### src/rtl/cic_out_norm.sv
// Normalises the full-precision CIC output (round half up, shift by ORDER*os_sel, saturate to OW)
// and buffers it in a small valid/ready FIFO. Define CIC_OUT_NORM_STATS_EN for sat_cnt/drop_cnt.
module cic_out_norm #(
  parameter int ORDER  = 4,
  parameter int MAX_OS = 7,
  parameter int OW     = 16,
  parameter int IW     = OW + ORDER * MAX_OS,
  parameter int DEPTH  = 4
) (
  input  logic                   clk,
  input  logic                   reset_n,
  input  logic [2:0]             os_sel,
  input  logic                   in_valid,
  input  logic [IW-1:0]          in_data,
  output logic                   out_valid,
  input  logic                   out_ready,
  output logic [OW-1:0]          out_data,
  output logic [$clog2(DEPTH):0] fifo_level,
  output logic                   sat_flag,
  output logic                   ovf_flag,
  input  logic                   clr_flags
`ifdef CIC_OUT_NORM_STATS_EN
  ,
  output logic [15:0]            sat_cnt,
  output logic [15:0]            drop_cnt
`endif
);

  localparam int AW  = $clog2(DEPTH);
  localparam int LW  = AW + 1;
  localparam int SHW = $clog2(ORDER * MAX_OS + 1);
  localparam logic signed [IW:0] SAT_MAX = {{(IW - OW + 2){1'b0}}, {(OW - 1){1'b1}}};
  localparam logic signed [IW:0] SAT_MIN = {{(IW - OW + 2){1'b1}}, {(OW - 1){1'b0}}};
  localparam logic [OW-1:0] OUT_MAX = {1'b0, {(OW - 1){1'b1}}};
  localparam logic [OW-1:0] OUT_MIN = {1'b1, {(OW - 1){1'b0}}};

  logic [2:0]              os_sel_q, os_sel_d;
  logic                    s1_valid_q, s1_valid_d;
  logic signed [IW-1:0]    s1_data_q, s1_data_d;
  logic [SHW-1:0]          s1_sh_q, s1_sh_d;
  logic                    s2_valid_q, s2_valid_d;
  logic signed [IW:0]      s2_data_q, s2_data_d;
  logic [OW-1:0]           mem_q [DEPTH];
  logic [OW-1:0]           mem_d [DEPTH];
  logic [AW-1:0]           wr_ptr_q, wr_ptr_d, rd_ptr_q, rd_ptr_d;
  logic [LW-1:0]           level_q, level_d;
  logic                    sat_flag_q, sat_flag_d, ovf_flag_q, ovf_flag_d;
  logic                    flush, clip_hi, clip_lo, clip_ev;
  logic                    pop, push_req, full, push, drop;
  logic signed [IW:0]      rnd, sum;
  logic [OW-1:0]           sat_data;
`ifdef CIC_OUT_NORM_STATS_EN
  logic [15:0]             sat_cnt_q, sat_cnt_d, drop_cnt_q, drop_cnt_d;
`endif

  always_comb begin
    // A change of os_sel invalidates everything in flight, including this cycle's input.
    flush      = (os_sel != os_sel_q);
    os_sel_d   = os_sel;
    s1_valid_d = in_valid & ~flush;
    s1_data_d  = in_data;
    s1_sh_d    = SHW'(ORDER * int'(os_sel));

    if (s1_sh_q != {SHW{1'b0}}) begin
      rnd = {{IW{1'b0}}, 1'b1} << (s1_sh_q - SHW'(1));
    end else begin
      rnd = {(IW + 1){1'b0}};
    end
    sum        = {s1_data_q[IW-1], s1_data_q} + rnd;
    s2_valid_d = s1_valid_q & ~flush;
    s2_data_d  = sum >>> s1_sh_q;

    clip_hi = (s2_data_q > SAT_MAX);
    clip_lo = (s2_data_q < SAT_MIN);
    if (clip_hi) begin
      sat_data = OUT_MAX;
    end else if (clip_lo) begin
      sat_data = OUT_MIN;
    end else begin
      sat_data = s2_data_q[OW-1:0];
    end

    full     = (level_q == LW'(DEPTH));
    pop      = (level_q != {LW{1'b0}}) & out_ready;
    push_req = s2_valid_q & ~flush;
    push     = push_req & (~full | pop);
    drop     = push_req & full & ~pop;
    clip_ev  = push_req & (clip_hi | clip_lo);

    mem_d = mem_q;
    if (push) begin
      mem_d[wr_ptr_q] = sat_data;
    end else begin
      mem_d[wr_ptr_q] = mem_q[wr_ptr_q];
    end
    wr_ptr_d = flush ? {AW{1'b0}} : (push ? wr_ptr_q + AW'(1) : wr_ptr_q);
    rd_ptr_d = flush ? {AW{1'b0}} : (pop ? rd_ptr_q + AW'(1) : rd_ptr_q);
    level_d  = flush ? {LW{1'b0}} : (level_q + LW'(push) - LW'(pop));

    sat_flag_d = clr_flags ? 1'b0 : (sat_flag_q | clip_ev);
    ovf_flag_d = clr_flags ? 1'b0 : (ovf_flag_q | drop);
`ifdef CIC_OUT_NORM_STATS_EN
    if (clr_flags) begin
      sat_cnt_d  = 16'h0000;
      drop_cnt_d = 16'h0000;
    end else begin
      sat_cnt_d  = (clip_ev && sat_cnt_q != 16'hFFFF) ? sat_cnt_q + 16'h0001 : sat_cnt_q;
      drop_cnt_d = (drop && drop_cnt_q != 16'hFFFF) ? drop_cnt_q + 16'h0001 : drop_cnt_q;
    end
`endif
  end

  always_ff @(posedge clk) begin
    if (!reset_n) begin
      os_sel_q   <= os_sel;
      s1_valid_q <= 1'b0;
      s1_data_q  <= {IW{1'b0}};
      s1_sh_q    <= {SHW{1'b0}};
      s2_valid_q <= 1'b0;
      s2_data_q  <= {(IW + 1){1'b0}};
      for (int i = 0; i < DEPTH; i++) mem_q[i] <= {OW{1'b0}};
      wr_ptr_q   <= {AW{1'b0}};
      rd_ptr_q   <= {AW{1'b0}};
      level_q    <= {LW{1'b0}};
      sat_flag_q <= 1'b0;
      ovf_flag_q <= 1'b0;
`ifdef CIC_OUT_NORM_STATS_EN
      sat_cnt_q  <= 16'h0000;
      drop_cnt_q <= 16'h0000;
`endif
    end else begin
      os_sel_q   <= os_sel_d;
      s1_valid_q <= s1_valid_d;
      s1_data_q  <= s1_data_d;
      s1_sh_q    <= s1_sh_d;
      s2_valid_q <= s2_valid_d;
      s2_data_q  <= s2_data_d;
      mem_q      <= mem_d;
      wr_ptr_q   <= wr_ptr_d;
      rd_ptr_q   <= rd_ptr_d;
      level_q    <= level_d;
      sat_flag_q <= sat_flag_d;
      ovf_flag_q <= ovf_flag_d;
`ifdef CIC_OUT_NORM_STATS_EN
      sat_cnt_q  <= sat_cnt_d;
      drop_cnt_q <= drop_cnt_d;
`endif
    end
  end

  assign out_valid  = (level_q != {LW{1'b0}});
  assign out_data   = mem_q[rd_ptr_q];
  assign fifo_level = level_q;
  assign sat_flag   = sat_flag_q;
  assign ovf_flag   = ovf_flag_q;
`ifdef CIC_OUT_NORM_STATS_EN
  assign sat_cnt    = sat_cnt_q;
  assign drop_cnt   = drop_cnt_q;
`endif

endmodule

### config.mk
export PLATFORM = asap7
export DESIGN_NAME = cic_out_norm
export DESIGN_NICKNAME = d
export VERILOG_FILES = /design/src/rtl/cic_out_norm.sv
export SDC_FILE = /design/constraint.sdc
export NUM_CORES = 1
export LEC_CHECK = 0
export BUFFER_PORTS_ARGS = -buffer_cell BUFx2_ASAP7_75t_R
export CAP_MARGIN = 0
export CORE_MARGIN = 1
export CORE_UTILIZATION = 34
export CORNER = WC
export DETAILED_ROUTE_END_ITERATION = 8
export GPL_TIMING_DRIVEN = 0
export HOLD_SLACK_MARGIN = 8.0
export SYNTH_ARGS = -nofsm -noshare
export SYNTH_HDL_FRONTEND = slang
export SYNTH_SLANG_ARGS = --single-unit
### constraint.sdc
# times in ps, capacitances in fF
create_clock -name clk -period 2570 [get_ports clk]
set_input_delay 771 -clock clk [delete_from_list [all_inputs] [get_ports clk]]
set_output_delay 771 -clock clk [all_outputs]
set_load 5 [all_outputs]
==> impl_metrics.tcl <==
set metrics [dict create \
    drive_gt1_frac 0.479 \
    dieWidth_um 22.3 \
    rows 74 \
    synth_warnings 1 \
    peakVddDrop_uv 399 \
    synth-main-ff-cell "DFFHQNx1" \
    endpoint_kind "primary output" \
    synth_nets 1162 \
    firstDrtPassIters 4 \
    postRouteAntennaNets 0 \
    syn_area_per_cell_um2 0.126 \
    synthArstFlopShare 0 \
    holdCritPathClass "reg -> reg" \
    timing.hold.ws_ps 83.2 \
    hold_buffers 0 \
    rsz0062_at_grt "false" \
    max_stage_delay_ps 99 \
    tns_ps 0 \
    finalWorstPathRequiredPeriod_ps 1283 \
    fin_crit_sh 0.499 \
    cts_root_buffer "BUFx4" \
    required_ps 1799 \
    cts_setup_buffers 0 \
    crit_arrival_ps 512 \
    synth-seq-cells 169 \
    fin_worst_skew_ps 9.17 \
    synth-seq-area-share 0.352 \
    cts_resized 0 \
    cts_buffer_depth 2 \
    synthCells 1108 \
    power.total_uw 137 \
    grt_overflow 0 \
    nNetsFinal 1253 \
    status "completed" \
    p_per_area_nw_per_um2 879 \
    num_vias 9873 \
    drv_cap 0 \
    utilization 0.384 \
    slew_viol_final 0 \
    grt_usage 0.0775 \
    cts_tree "built" \
    core_area_um2 405 \
    clkSinkCount 169 \
    grt_max_degree 17 \
    initial_utilization 0.346 \
    syn_to_final_growth_pct 11.1 \
    reg2reg_slack_ps 1598 \
    synth.distinct_cells 42 \
    cpMostUsedCell "BUFx2" \
    path_max_fanout 10 \
    avgViaCountPerCell 7.26 \
    clk_latency_ps 130 \
    hold_viol 0 \
    ios 74 \
    timing.fmax_mhz 780 \
    drt_iter0_drc 182 \
    drcViolationCount 0 \
    layout_commonest_cell "BUFx2" \
    crit_type "reg -> out" \
    cts_buffers 17 \
    critPathTopFamily "buffers and inverters" \
    hpwl_um 2530 \
    worst-path-buf-inv 3 \
    leakage_uw 2.10 \
    wl_um 3170 \
    routabilityCongestion 0.562 \
    slew_headroom 0.564 \
    synth_area_um2 140 \
    die-height_um 22.3 \
    cp-start-kind "flop" \
    path_cells "INVx1, BUFx2, OAI21x1, AO21x1, BUFx2" \
    io_buffers 72 \
    wl_per_cell_um 2.33 \
    final_cell_mix "BUFx2 (214), DFFHQNx1 (169), NAND2x1 (112)" \
    h-tree-depth 4 \
    grt_pass1_vias 9094 \
    dieArea_um2 497 \
    grt_first_pass_wirelength_um 4910 \
    path_clk_slew_ps 26 \
    setup_viol 0 \
    fill_cells 1940 \
    seq_area_um2 49.3 \
    tightest_slew_ps 139 \
    slowest_stage "DFFHQNx1" \
    diodes 0 \
    multi_input_area_um2 76.1 \
]
==> path summary, 6_finish.rpt <==
path | cells past startpoint | from | end
max | 5 | rd_ptr_q[0]$_SDFFE_PP0P_ | out_data[11]
min | 2 | s1_valid_q$_SDFF_PN0_ | s2_valid_q$_SDFF_PN0_
max reg2reg | 16 | s1_sh_q[2]$_SDFF_PN0_ | s2_data_q[31]$_SDFF_PN0_
min reg2reg | 2 | s1_valid_q$_SDFF_PN0_ | s2_valid_q$_SDFF_PN0_
==> state kept, by name (all words and copies together), names as in the netlist <==
register / cells
s1_valid_q: 1
os_sel_q: 3
s2_valid_q: 1
fifo_level: 3
s2_data_q: 44
rd_ptr_q: 2
s1_sh_q: 3
sat_flag: 1
s1_data_q: 44
mem_q: 64
wr_ptr_q: 2
ovf_flag: 1
==> metal layers <==
| layer | global-route usage | vias to the layer above | wire length, um |
|---|---|---|---|
| M3 | 0.161 | 453 | 1590 |
| M5 | 0.0178 | 0 | 74 |
| M2 | 0.175 | 5358 | 1290 |
| M6 | 0 | 0 | 0 |
| M1 | - | 3991 | - |
| M4 | 0.0202 | 71 | 211 |
| M7 | 0 | - | 0 |
==> layout make-up <==
cell class	instances	share of cell area
Buffer	156	0.0769
Clock buffer	19	0.0237
Clock inverter	12	0.0147
Inverter	59	0.0169
Multi-Input combinational cell	724	0.489
Sequential cell	169	0.317
Tap cell	148	0.0278
Timing Repair Buffer	72	0.0338
==> worst reg2reg max path: stages, from the launching register on <==
cell and delay [ps]:
DFFHQNx1 86, BUFx3 50, BUFx2 60, BUFx2 65, BUFx2 67, AND3x1 63
FAx1 59, OR2x2 56, OR3x1 54, OA21x2 52, OA21x2 50, OAI21x1 47
AOI21x1 67, AND2x2 57, OR4x1 51, OA211x2 55, BUFx3 29
==> cell usage after synthesis, types with 6 or more instances <==
cell type,instances,share of area
XNOR2x2,17,0.019
AO21x1,73,0.046
NOR2x1,13,0.0081
AO22x1,10,0.0094
AND4x1,11,0.0080
OA211x2,109,0.091
OR3x1,35,0.022
AO32x1,8,0.0067
BUFx6f,6,0.0063
OR4x1,23,0.017
OR5x1,16,0.013
DFFHQNx1,169,0.35
INVx1,57,0.018
XOR2x2,17,0.019
AO221x1,8,0.0083
OR2x2,42,0.026
AOI21x1,24,0.020
OA21x2,30,0.022
OA31x2,7,0.011
BUFx3,7,0.0044
AND3x1,29,0.018
NAND2x1,112,0.070
OAI21x1,27,0.023
AND2x2,84,0.053
BUFx2,142,0.074
==> through the flow <==
step	std cells	area (um^2)	setup slack, ps
after floorplan	1108	140	1341
after global routing	1359	156	1256
after detailed placement	1328	150	1263
after global placement	1328	150	1263
final	1359	156	1287
after CTS	1359	156	1278
==> where the power goes <==
group          total (uW)  switching [uW]  internal, uW
clock network        51.3            25.3          25.8
registers            65.7            1.73          63.5
logic                19.7            8.85          9.26
total                 137            35.9          98.6
==> logic make-up (layout without fill, tap and decap cells) <==
| family | count (synthesis) | in the layout | synth area share |
|---|---|---|---|
| flip-flops | 169 | 169 | 0.352 |
| adder cells (fa/ha/maj) | 2 | 2 | 0.00292 |
| XOR/XNOR | 34 | 34 | 0.0390 |
| AO/OA/AOI/OAI | 315 | 315 | 0.259 |
| buffers and inverters | 215 | 318 | 0.104 |
| AND/OR/NAND/NOR | 373 | 373 | 0.243 |
Note: power is estimated with default switching activity, not from simulation.
